[config.mk]
export PLATFORM = ihp-sg13g2
export DESIGN_NAME = riv_async_fifo_rd_stream_flat
export DESIGN_NICKNAME = d
export VERILOG_FILES = /design/src/rtl/riv_async_fifo_rd_stream_if.sv /design/src/rtl/riv_async_fifo_rd_stream.sv /design/src/flat_wrapper.sv
export SDC_FILE = /design/constraint.sdc
export NUM_CORES = 1
export LEC_CHECK = 0
export BUFFER_PORTS_ARGS = -buffer_cell sg13g2_buf_2
export CAP_MARGIN = 10
export CELL_PAD_IN_SITES_DETAIL_PLACEMENT = 1
export CELL_PAD_IN_SITES_GLOBAL_PLACEMENT = 2
export CORE_MARGIN = 22
export CORE_UTILIZATION = 31
export CTS_CLUSTER_SIZE = 4
export DETAILED_ROUTE_END_ITERATION = 8
export PLACE_DENSITY_LB_ADDON = 0.1
export SLEW_MARGIN = 10
export SYNTH_ARGS = -nofsm -noshare
export SYNTH_HDL_FRONTEND = slang
export SYNTH_SLANG_ARGS = --single-unit
[constraint.sdc]
create_clock -name clk -period 1 [get_ports clk]
set_input_delay 0.2 -clock clk [delete_from_list [all_inputs] [get_ports clk]]
set_output_delay 0.2 -clock clk [all_outputs]
set_load 0.01 [all_outputs]
[src/rtl/riv_async_fifo_rd_stream_if.sv]
// Handshake bundle between the LUTRAM async FIFO read port, the read-side
// stream adapter and the downstream consumer.
interface riv_async_fifo_rd_stream_if #(
   parameter int DATA_WIDTH = 32
);
   logic                  fifo_empty;
   logic [DATA_WIDTH-1:0] fifo_rdata;
   logic                  fifo_ren;
   logic                  m_valid;
   logic                  m_ready;
   logic [DATA_WIDTH-1:0] m_data;
   logic [1:0]            occupancy;
   logic [31:0]           beat_count;
   logic [31:0]           stall_count;

   // master: the adapter itself
   modport master (
      input  fifo_empty, fifo_rdata, m_ready,
      output fifo_ren, m_valid, m_data, occupancy, beat_count, stall_count
   );

   // slave: FIFO plus downstream consumer as seen from outside the adapter
   modport slave (
      output fifo_empty, fifo_rdata, m_ready,
      input  fifo_ren, m_valid, m_data, occupancy, beat_count, stall_count
   );
endinterface

[src/rtl/riv_async_fifo_rd_stream.sv]
// Read-side FIFO adapter: 2-entry registered buffer turning the LUTRAM FIFO's
// combinational read port into a valid/ready stream. Optional counters: RIV_ASYNC_FIFO_RD_STREAM_STATS_EN.
module riv_async_fifo_rd_stream #(
   parameter int DATA_WIDTH = 32
) (
   input  logic                               clk,
   input  logic                               rst_n,
   riv_async_fifo_rd_stream_if.master         bus
);

   logic [DATA_WIDTH-1:0] mem [2];
   logic [1:0]            count;
   logic                  head;
   logic                  tail;
   logic                  push;
   logic                  pop;

   // Read request ignores m_ready so the FIFO side never waits on the consumer;
   // gated by rst_n so nothing is requested while reset is held.
   assign push = rst_n && !bus.fifo_empty && (count != 2'd2);
   assign pop  = (count != 2'd0) && bus.m_ready;

   assign bus.fifo_ren  = push;
   assign bus.m_valid   = (count != 2'd0);
   assign bus.m_data    = mem[head];
   assign bus.occupancy = count;

   always_ff @(posedge clk or negedge rst_n) begin
      if (!rst_n) begin
         count <= 2'd0;
         head  <= 1'b0;
         tail  <= 1'b0;
      end else begin
         if (push) tail <= ~tail;
         if (pop)  head <= ~head;
         case ({push, pop})
            2'b10:   count <= count + 2'd1;
            2'b01:   count <= count - 2'd1;
            default: count <= count;
         endcase
      end
   end

   // Data entries carry no reset; only the pointers/count define validity.
   always_ff @(posedge clk) begin
      if (push) mem[tail] <= bus.fifo_rdata;
   end

`ifdef RIV_ASYNC_FIFO_RD_STREAM_STATS_EN
   logic [31:0] beat_q;
   logic [31:0] stall_q;

   always_ff @(posedge clk or negedge rst_n) begin
      if (!rst_n) begin
         beat_q  <= 32'd0;
         stall_q <= 32'd0;
      end else begin
         if (pop)                         beat_q  <= beat_q + 32'd1;
         if (bus.m_valid && !bus.m_ready) stall_q <= stall_q + 32'd1;
      end
   end

   assign bus.beat_count  = beat_q;
   assign bus.stall_count = stall_q;
`else
   assign bus.beat_count  = 32'd0;
   assign bus.stall_count = 32'd0;
`endif

endmodule
[src/flat_wrapper.sv]
// flat-port wrapper written by rule: the top's interface ports become plain ports
module riv_async_fifo_rd_stream_flat 
#(
   parameter int DATA_WIDTH = 32
)
  (clk, rst_n, bus_fifo_empty, bus_fifo_rdata, bus_m_ready, bus_fifo_ren, bus_m_valid, bus_m_data, bus_occupancy, bus_beat_count, bus_stall_count);
  riv_async_fifo_rd_stream_if #(.DATA_WIDTH(DATA_WIDTH)) bus_i ();
  input  logic clk;
  input  logic rst_n;
  input wire logic [$bits(bus_i.fifo_empty)-1:0] bus_fifo_empty;
  input wire logic [$bits(bus_i.fifo_rdata)-1:0] bus_fifo_rdata;
  input wire logic [$bits(bus_i.m_ready)-1:0] bus_m_ready;
  output wire logic [$bits(bus_i.fifo_ren)-1:0] bus_fifo_ren;
  output wire logic [$bits(bus_i.m_valid)-1:0] bus_m_valid;
  output wire logic [$bits(bus_i.m_data)-1:0] bus_m_data;
  output wire logic [$bits(bus_i.occupancy)-1:0] bus_occupancy;
  output wire logic [$bits(bus_i.beat_count)-1:0] bus_beat_count;
  output wire logic [$bits(bus_i.stall_count)-1:0] bus_stall_count;
  assign bus_i.fifo_empty = bus_fifo_empty;
  assign bus_i.fifo_rdata = bus_fifo_rdata;
  assign bus_i.m_ready = bus_m_ready;
  assign bus_fifo_ren = bus_i.fifo_ren;
  assign bus_m_valid = bus_i.m_valid;
  assign bus_m_data = bus_i.m_data;
  assign bus_occupancy = bus_i.occupancy;
  assign bus_beat_count = bus_i.beat_count;
  assign bus_stall_count = bus_i.stall_count;
  riv_async_fifo_rd_stream #(.DATA_WIDTH(DATA_WIDTH)) u_core (.clk(clk), .rst_n(rst_n), .bus(bus_i));
endmodule
After elaboration in Yosys (flattened, before gate mapping)
Memory sizes are Yosys's and may differ from the RTL's.
Index checks and enable logic that the tools add are counted.
{"block": "totals", "reg_bits": 4, "mem_bits_rw": 64, "input_bits": 36, "wordCells": 20, "mem_count": 1}
{"block": "classes", "add_sub_neg": 2, "eq_ne": 3, "mux": 3, "n_bitwise": 2, "reduce_logical": 6}
{"memory": "u_core.mem", "words": 2, "width": 32, "rd": 1, "rd_ports_with_merged_regs": 0, "wr": 1, "line_no": "riv_async_fifo_rd_stream.sv:11", "rtl": "logic [DATA_WIDTH-1:0] mem [2];"}
{"operator": "2-bit case mux with 2 select lines", "count": 1}
{"operator": "2-bit nonzero test", "count": 2}
{"operator": "1-bit logical AND", "count": 3}
{"operator": "2-bit by 1-bit adder with 2-bit output (second input constant)", "count": 1}
{"operator": "2-bit by 1-bit == test with 1-bit output (second input constant)", "count": 1}
{"operator": "2-bit == test (second input constant)", "count": 1}
{"operator": "1-bit 2-to-1 mux", "count": 2}
{"operator": "2-bit inequality test (second input constant)", "count": 1}
{"operator": "1-bit NOT", "count": 2}
{"operator": "2-bit by 1-bit subtractor with 2-bit output (second input constant)", "count": 1}
{"operator": "1-bit zero test", "count": 1}

Longest topological paths before layout
Gate-level depths: netlist of the first run.
{"block": "depth", "ltp_word": 5, "depth_mapped": 5}

Worst setup path after synthesis of the first run
OpenSTA, ideal clock, no wires.
{"block": "synth_path", "path_kind": "register to register", "start": "register u_core.count[1], in the netlist u_core.bus.occupancy[1]", "end": "memory u_core.mem[0][0]", "t_arrival_ns": 0.873, "required_time_ns": 0.878, "setup_slack_ns": 0.006, "stages_incl_launch_ff": 5, "synth_period_minus_slack_ns": 0.994, "cell_sequence": "dfrbpq_1 nor2b_1 nor3_2 buf_8 mux2_1"}
{"block": "synth_between", "elab_chain_len": 4}
{"item": "start, declared", "line_no": "riv_async_fifo_rd_stream.sv:12", "rtl": "logic [1:0] count;"}
{"item": "start signal, assigned", "line_no": "riv_async_fifo_rd_stream.sv:37", "rtl": "2'b10: count <= count + 2'd1;"}
{"item": "start signal, assigned", "line_no": "riv_async_fifo_rd_stream.sv:38", "rtl": "2'b01: count <= count - 2'd1;"}
{"item": "start signal, assigned", "line_no": "riv_async_fifo_rd_stream.sv:39", "rtl": "default: count <= count;"}
{"item": "2-bit inequality test", "line_no": "riv_async_fifo_rd_stream.sv:20", "rtl": "assign push = rst_n && !bus.fifo_empty && (count != 2'd2);"}
{"item": "1-bit logical AND", "line_no": "riv_async_fifo_rd_stream.sv:20"}
{"item": "1-bit 2-to-1 mux", "line_no": "riv_async_fifo_rd_stream.sv:46", "rtl": "if (push) mem[tail] <= bus.fifo_rdata;"}
{"item": "1-bit 2-to-1 mux (not written as such)", "line_no": "riv_async_fifo_rd_stream.sv:46"}
{"item": "end, declared", "line_no": "riv_async_fifo_rd_stream.sv:11"}
Every way passes these cells.

Worst setup path after layout of the first run
{"block": "layout_path", "start": "register u_core.head", "end": "output bus_m_data[17]"}
{"block": "layout_between", "elab_chain_len": 1}
{"item": "start, declared", "line_no": "riv_async_fifo_rd_stream.sv:13", "rtl": "logic head;"}
{"item": "start signal, assigned", "line_no": "riv_async_fifo_rd_stream.sv:35", "rtl": "if (pop) head <= ~head;"}
{"item": "memory 2 x 32 bit"}
{"item": "end, declared", "line_no": "flat_wrapper.sv:15", "rtl": "output wire logic [$bits(bus_i.m_data)-1:0] bus_m_data;"}
Every way passes these cells.

==> run metrics, run 1 <==
vias in the first global route=2,407; WL Metal2=7.01 mm; max cap viols=0; Worst Setup EP=bus_m_data[17]; max-fanout violation count=1; combinational share of power=33.2%; DR DRC count=0; placed instance area=7260 um^2; status=finished with violations; Seq pwr share=49.7%; DRT iter0 DRCs=38; crit end category=primary output; Final Critical Period=1170 ps; slew of the pin with the lowest slew margin=193 ps; Reg-to-Reg End=u_core.mem[0][27]; crit-path leading delay family=buffers and inverters; most common cell after layout, fill and taps aside=mux2_1; DR WL Metal3=5.73 mm; startpoint kind of the worst setup timing path=flop; largest family of logic cells by synthesized area=multiplexers; initial antenna violation count=0; Final Cell Area=8290 um^2; most frequent cells in the layout=94 x mux2_1, 73 x buf_2, 65 x dfrbpq_1; Hold Violations, Final=0; clock power share=17.1%; simple-gate share of the synthesized area=1.89%; Post-Syn Instances=261; fmax=0.852 GHz; first-pass GRT wire length=18.5 mm; Final WS setup=-174 ps; Top Metal Used=Metal4; Area Growth Syn to Fin=38.9%; Compound-Gate Fraction of Synth Area=0.608%; Die X=183 um; WHS=59.1 ps; PD cells=1450 nW/um^2; fraction of layout cells with a size suffix above 1=28.0%; Setup CP Type=reg2out; synthesized cell area=5960 um^2; Top Ports=136; global placement routability congestion=0.558; Pwr Total=12,000 uW; Slew Viols, Final=0; total track usage=5.24%; routed wl Metal4=11 um; Num CTS Buffers=17; Worst Path Max Fanout=8; Nets=479; Row Count=36; #FFs+latches synth=68; Switch Pwr=2630 uW; slew margin rel.=92.3%; CP most frequent cell=buf_16; maximum vdd drop=0.0117 V; multiplexer share of the synthesized area=29.9%; Final period util=117%; final setup vio count=51; # diodes=0; Int Pwr=9340 uW; DR vias/cell=4.49; reg2reg setup slack=-40 ps; die footprint=33,400 um^2; drt pass-1 iters=4; max incr delay on CP=210 ps; post-synthesis xor/xnor area fraction=0.487%; failing checks=max-fanout violations, negative setup slack; fraction of the yosys area taken by sequential cells=55.9%; Core Region=18,800 um^2; CTS tree=built; inserted tap cell count=0; Buffers on Ports=71; CP Buf/Inv Count=3; clock tree buffer depth=2; largest net degree at the start of global routing=17; count of cells along the worst hold path=2; starting density of the core=31.7%; crit path launch=u_core.head; clock latency on the worst-skew pair=340 ps; vias after detailed routing=2,032; GRT overflow=0; Slowest-stage cell, CP=dfrbpq_2; Critical Path, Cell by Cell=buf_16, buf_16, mux2_1, buf_2; FF-to-FF Start=u_core.bus.occupancy[1]; root buf cell=buf_4; Ys Warns=1; WP depth=4; DR WL/cell=28.2 um; DP HPWL=9.97 mm; P_leak=0.682 uW; Sw Share=22.0%; drt total wl=12.8 mm; count of cell types in the netlist=22; clock-pin slew on the worst setup and hold paths=40 ps; H-tree Lvls=4; RSZ-0062 raised after global routing=yes; Num Clock Sinks=68; Hold/Removal Path Class=in2reg; cts hold-fix bufs=0; reg2reg path depth=6; Worst Path Arrival=970 ps; Routed Antenna Nets=0; fill count=1,255; Clock Skews=4.88 ps; Req. time, crit path=800 ps; syn avg cell area=22.9 um^2; Die H=183 um
## cell families after synthesis
family,after synthesis
muxes,98
buffers and inverters,76
DFF,68
and+or+nand+nor,11
AOI/OAI and AO/OA,4
xor gates and xnor gates,2
other,2
## sequential cells by signal, indices dropped and copies added, names as in the netlist
register and flops:
u_core.head 1, u_core.tail 1, u_core.mem 64, u_core.bus.occupancy 2
## routing by layer
layer	vias up	global-route usage (%)
Metal2	899	12.9
Metal4	0	0
Metal5	-	0
Metal1	1129	-
Metal3	4	8.55
## worst min path at each step
stage                                   from           endpoint  slack [ps]
after global routing      bus_fifo_rdata[15]  u_core.mem[0][15]          30
after CTS                  bus_fifo_rdata[7]   u_core.mem[0][7]          40
after detailed placement         u_core.tail        u_core.tail         300
final                      bus_fifo_rdata[7]   u_core.mem[0][7]          60
after floorplan                  u_core.tail        u_core.tail         280
after global placement           u_core.tail        u_core.tail         300
## worst reg2reg max path: stages, from the launching register on
cell and delay [ps]:
dfrbpq_2 190, nor2b_2 90, buf_2 80, nor3_2 140, buf_2 150, buf_8 100
mux2_1 160
## power groups by stage
stage | sequential [uW] | clock, uW | combinational [uW]
6_report | 5950 | 2050 | 3980
5_1_grt | 6070 | 2220 | 4340
4_1_cts | 5970 | 2110 | 3690
3_5_place_dp | 5990 | 0 | 3520
3_3_place_gp | 5970 | 0 | 3490
2_1_floorplan | 5830 | 0 | 2240
## final cells by class
type	instances	area, um^2	area share (%)
Sequential cell	68	3340	40.3
Clock buffer	17	392	4.73
Clock inverter	12	65.3	0.788
Timing Repair Buffer	112	1590	19.2
Multi-Input combinational cell	115	1970	23.8
Inverter	1	5.44	0.0657
Tie cell	128	929	11.2
## cells in the mapped netlist
cell	n	share of area, %
nand2b_1	1	0.15
nor2_1	1	0.12
nand2_1	1	0.12
nand3b_1	1	0.21
tielo	1	0.12
buf_1	68	8.3
a21oi_1	1	0.15
inv_1	1	0.091
xor2_1	1	0.24
xnor2_1	1	0.24
and2_1	1	0.15
nor3_2	1	0.27
or2_1	1	0.15
buf_4	1	0.24
nand2b_2	1	0.24
mux2_1	94	29
tiehi	1	0.12
dfrbpq_1	68	56
nor2b_1	3	0.46
o21ai_1	3	0.46
mux2_2	4	1.3
buf_8	6	2.4
## through the flow
stage / setup WS [ps] / std cells / setup TNS, ps / utilization [%]
global placement: -21.3 / 409 / -175 / 38.6
detailed placement: -27.3 / 409 / -295 / 38.6
finish: -174 / 453 / -5200 / 44.0
global route: -243 / 453 / -9980 / 44.0
floorplan: 5.67 / 387 / 0 / -
CTS: -202 / 445 / -5630 / 41.8
## what timing repair did
item                                    in CTS  in global routing
endpoints found under the setup margin      36                 98
resized for setup                           17                 27
setup buffers                                7                  8
pin swaps                                    3                  1
(Power assumes the default switching activity.)
==> inputs of run 2 (changes only) <==
- SETUP_SLACK_MARGIN: unset -> 0.02
==> run 2 against run 1 <==
  * Die area unchanged
  * Sequential cell count unchanged
  * The flow still finishes with violations (max-fanout violations, negative setup slack)
  * Fmax increased by 1.5%
  * Non-clock buffer count unchanged
  * Power decreased by 0.51%
  * Global-route usage decreased by 0.21 points
  * Critical endpoint is now bus_m_data[19]
  * First-iteration DRC count increased by 76%
  * Largest cell class unchanged
  * Largest power group unchanged
  * Clock skew decreased by 1.2 ps
  * Highest routed layer is now Metal5
  * Cell count unchanged
==> run metrics, run 2 (same netlist as run 1, synthesis figures left out) <==
Top Ports=136 (unchanged); GRT overflow=0 (unchanged); Num CTS Buffers=17 (unchanged); Top Metal Used=Metal5; initial antenna violation count=0 (unchanged); Hold/Removal Path Class=in2reg; PD cells=1440 nW/um^2 (-0.62%); Buffers on Ports=71 (unchanged); Worst Path Max Fanout=8 (unchanged); Final WS setup=-157 ps (+17.2 ps); Final Critical Period=1160 ps (-17.2 ps); Row Count=36 (unchanged); Clock Skews=3.72 ps (-1.17 ps); starting density of the core=31.7% (unchanged); first-pass GRT wire length=17.9 mm (-3.3%); die footprint=33,400 um^2 (unchanged); Worst Path Arrival=960 ps (about the same); DP HPWL=9.67 mm (-3.0%); Core Region=18,800 um^2 (unchanged); maximum vdd drop=0.0208 V (+78%); clock latency on the worst-skew pair=330 ps (about the same); startpoint kind of the worst setup timing path=flop; drt total wl=12.1 mm (-4.8%); H-tree Lvls=4 (unchanged); max reg flops=64 (unchanged); RSZ-0062 raised after global routing=yes; max cap viols=0 (unchanged); global placement routability congestion=0.567 (+1.6%); fraction of layout cells with a size suffix above 1=27.8% (-0.22 points); Die H=183 um (unchanged); failing checks=max-fanout violations, negative setup slack; vias in the first global route=2,413 (+0.25%); DR WL/cell=26.8 um (-4.8%); DR vias/cell=4.40 (-1.8%); root buf cell=buf_4; inserted tap cell count=0 (unchanged); Num Clock Sinks=68 (unchanged); Routed Antenna Nets=0 (unchanged); max-fanout violation count=1 (unchanged); largest register by flop count=u_core.mem; Nets=479 (unchanged); most frequent cells in the layout=94 x mux2_1, 73 x buf_2, 65 x dfrbpq_1; slew margin rel.=92.7% (+0.37 points); Layout Utilization=44.1% (+0.048 points); slew of the pin with the lowest slew margin=184 ps (-9.19 ps); pre-CTS WS=-45.0 ps (-17.7 ps); DR DRC count=0 (unchanged); total track usage=5.04% (-0.21 points); # diodes=0 (unchanged); setup TNS=-4560 ps (+646 ps); Setup CP Type=reg2out; Final period util=116% (-1.7 points); DRT iter0 DRCs=67 (+76%); Die X=183 um (unchanged); clock tree buffer depth=2 (unchanged); Slew Viols, Final=0 (unchanged); routed wl Metal4=2 um (-82%); CTS tree=built; P_leak=0.683 uW (about the same); drt pass-1 iters=4 (unchanged); vias after detailed routing=1,995 (-1.8%); crit end category=primary output; WL Metal2=6.48 mm (-7.5%); Hold Violations, Final=0 (unchanged); reg2reg setup slack=0 ps (+40 ps); final setup vio count=34 (-33%); largest net degree at the start of global routing=17 (unchanged); Pwr Total=11,900 uW (-0.51%); Req. time, crit path=800 ps (about the same); clock-pin slew on the worst setup and hold paths=30 ps (about the same); DR WL Metal3=5.62 mm (-1.9%); status=finished with violations; most common cell after layout, fill and taps aside=mux2_1; fmax=0.865 GHz (+1.5%); Area Growth Syn to Fin=39.1%
run 2: through the flow:
step | instances | hold WS (ps) | cell area [um^2]
after floorplan | 387 | 277 | 6880
after global placement | 410 | 289 | 7240
after detailed placement | 410 | 300 | 7240
after CTS | 447 | 46.0 | 7990
after global routing | 453 | 27.6 | 8300
final | 453 | 61.2 | 8300
run 2: final timing paths:
path,startpoint,to,cells past startpoint
worst min register to register,u_core.tail,u_core.tail,1
worst min-delay path,bus_m_ready,u_core.bus.occupancy[1],2
max in group asynchronous,rst_n,u_core.head,2
min in group asynchronous,rst_n,u_core.bus.occupancy[0],2
worst max-delay path,u_core.head,bus_m_data[19],4
worst max register to register,u_core.bus.occupancy[1],u_core.mem[1][26],6
run 2: final cells by class:
cell class | instances | area (um^2)
Fill cell | 1251 | 10500
Sequential cell | 68 | 3340
Multi-Input combinational cell | 115 | 1970
Timing Repair Buffer | 112 | 1600
Tie cell | 128 | 929
Clock buffer | 17 | 392
Clock inverter | 12 | 65.3
Inverter | 1 | 5.44
run 2: what timing repair did:
action                                  CTS  global route
pin swaps                                 2             0
endpoints found under the setup margin   36            91
resized for setup                        26            18
setup buffers                             8             6
hold buffers                              0             0
run 2: power by group:
| part | total, uW | internal [uW] | switching [uW] |
|---|---|---|---|
| Sequential | 5930 | 5510 | 427 |
| Clock | 2030 | 1240 | 795 |
| Combinational | 3950 | 2590 | 1360 |
| Total | 11900 | 9330 | 2580 |
run 2: worst max-delay path, stage by stage (launching register included):
cell,delay [ps]
dfrbpq_2,210
buf_16,100
buf_16,80
mux2_1,150
buf_2,90
run 2: layer usage:
layer | vias up | track usage [%]
Metal1 | 1131 | -
Metal2 | 859 | 11.8
Metal3 | 3 | 8.67
Metal4 | 2 | 0
Metal5 | - | 0
==> inputs of run 3 (changes only) <==
- TNS_END_PERCENT: unset -> 50
==> run 3 against run 2 <==
  * The flow still finishes with violations (max-fanout violations, negative setup slack)
  * Combinational power decreased by 6.8%
  * Die area did not move
  * Fmax is 1.9% lower
  * Clock power about the same
  * Critical path type unchanged
==> run metrics, run 3 (same netlist as run 1, synthesis figures left out) <==
status=finished with violations; failing checks=max-fanout violations, negative setup slack; Slew Viols, Final=0 (unchanged); Clock Skews=3.70 ps (-0.0222 ps); CTS tree=built; drt total wl=12.2 mm (+0.23%); clock tree buffer depth=2 (unchanged); starting density of the core=31.7% (unchanged); combinational share of power=31.7% (-1.5 points); Routed Antenna Nets=0 (unchanged); clock power share=17.4% (+0.3 points); # diodes=0 (unchanged); H-tree Lvls=4 (unchanged); slew of the pin with the lowest slew margin=190 ps (+6.19 ps); Final WS setup=-178 ps (-21.8 ps); initial antenna violation count=0 (unchanged); max-fanout violation count=1 (unchanged); Area Growth Syn to Fin=32.1%; DP HPWL=10.2 mm (+5.1%); Setup CP Type=reg2out; drt pass-1 iters=4 (unchanged); die footprint=33,400 um^2 (unchanged); Hold Violations, Final=0 (unchanged); largest register by flop count=u_core.mem; Buffers on Ports=71 (unchanged); Worst Path Max Fanout=8 (unchanged); max cap viols=0 (unchanged); DRT iter0 DRCs=36 (-46%); Switch Pwr=2530 uW (-2.0%); vias after detailed routing=2,001 (+0.30%); maximum vdd drop=0.0134 V (-35%); Req. time, crit path=800 ps (about the same); cts hold-fix bufs=0 (unchanged); Die H=183 um (unchanged); vias in the first global route=2,338 (-3.1%); DR DRC count=0 (unchanged); Final period util=118% (+2.2 points); Row Count=36 (unchanged); Nets=473 (-1.3%); Layout Utilization=41.9% (-2.2 points); DR WL/cell=27.2 um (+1.6%); Final Critical Period=1180 ps (+21.8 ps); DR WL Metal3=5.48 mm (-2.4%); Int Pwr=9100 uW (-2.6%); RSZ-0062 raised after global routing=yes; fmax=0.849 GHz (-1.9%); inserted tap cell count=0 (unchanged); crit end category=primary output; fill count=1,250 (-0.080%); clock latency on the worst-skew pair=330 ps (about the same); first-pass GRT wire length=18.0 mm (+0.36%); global placement routability congestion=0.550 (-2.9%); most frequent cells in the layout=94 x mux2_1, 82 x buf_2, 66 x dfrbpq_1; total track usage=5.11% (+0.068 points); Num CTS Buffers=17 (unchanged); Sw Share=21.8% (+0.10 points); DR vias/cell=4.48 (+1.6%); largest net degree at the start of global routing=17 (unchanged); Core Region=18,800 um^2 (unchanged); root buf cell=buf_4; slew margin rel.=92.4% (-0.25 points); WL Metal2=6.68 mm (+3.0%); routed wl Metal4=2 um (unchanged); Worst Path Arrival=980 ps (+20 ps); GRT overflow=0 (unchanged); final setup vio count=34 (unchanged); Seq pwr share=50.9% (+1.1 points); Hold/Removal Path Class=in2reg; Die X=183 um (unchanged); Num Clock Sinks=68 (unchanged); PD cells=1480 nW/um^2 (+2.7%); clock-pin slew on the worst setup and hold paths=30 ps (about the same); max reg flops=64 (unchanged); setup TNS=-4710 ps (-155 ps); startpoint kind of the worst setup timing path=flop; fraction of layout cells with a size suffix above 1=28.0% (+0.15 points); P_leak=0.705 uW (+3.2%); Top Ports=136 (unchanged); most common cell after layout, fill and taps aside=mux2_1
## run 3: cell count changes in the layout (fill, tap and decap cells not counted)
cell      change
buf_1         -6
buf_16       -11
buf_2         +9
buf_8         +2
dfrbpq_1      +1
dfrbpq_2      -1
## run 3: cell type report
type | count | area (um^2) | share of cell area [%]
Timing Repair Buffer | 106 | 1180 | 15.0
Sequential cell | 68 | 3330 | 42.3
Inverter | 1 | 5.44 | 0.0691
Tie cell | 128 | 929 | 11.8
Clock inverter | 12 | 65.3 | 0.829
Clock buffer | 17 | 392 | 4.97
Multi-Input combinational cell | 115 | 1970 | 25.0
## run 3: stage by stage
step	std cells	setup WS, ps	hold slack (ps)	total power, uW	cell area, um^2
final	447	-178	52.3	11600	7880
after global routing	447	-244	30.0	12300	7880
after CTS	445	-215	39.3	11800	7830
after detailed placement	415	-50.0	295	9520	7270
after global placement	415	-40.4	295	9480	7270
after floorplan	387	8.21	277	8070	6880
## run 3: power by group through the flow
| stage | combinational (uW) | sequential, uW | clock (uW) |
|---|---|---|---|
| floorplan | 2240 | 5830 | 0 |
| global placement | 3520 | 5960 | 0 |
| detailed placement | 3550 | 5970 | 0 |
| CTS | 3750 | 5950 | 2100 |
| global route | 4040 | 6050 | 2210 |
| finish | 3680 | 5920 | 2030 |
## run 3: final timing paths
check | to | cells past startpoint | slack, ps | startpoint
min reg2reg | u_core.tail | 1 | 300 | u_core.tail
max in group asynchronous | u_core.bus.occupancy[1] | 2 | 780 | rst_n
min in group asynchronous | u_core.head | 2 | 200 | rst_n
min | u_core.bus.occupancy[1] | 2 | 50 | bus_m_ready
max | bus_m_data[2] | 4 | -180 | u_core.head
max reg2reg | u_core.mem[0][17] | 6 | 50 | u_core.bus.occupancy[1]
## run 3: metal layers
layer   up-vias  share of wire (%)  global-route usage, %
Metal1     1122                  -                      -
Metal2      877                 55                   12.8
Metal3        2                 45                   8.12
Metal4        0              0.016                      0
Metal5        -                  0                      0
## run 3: repair_timing
action	4_1_cts	5_1_grt
gates resized for setup	17	4
endpoints found under the setup margin	37	53
setup buffers	1	2
pin swaps	1	0
## run 3: worst max-delay path, stage by stage, from the launching register on
cell and delay, ps:
dfrbpq_2 200, buf_8 100, buf_2 90, mux2_1 160, buf_2 90
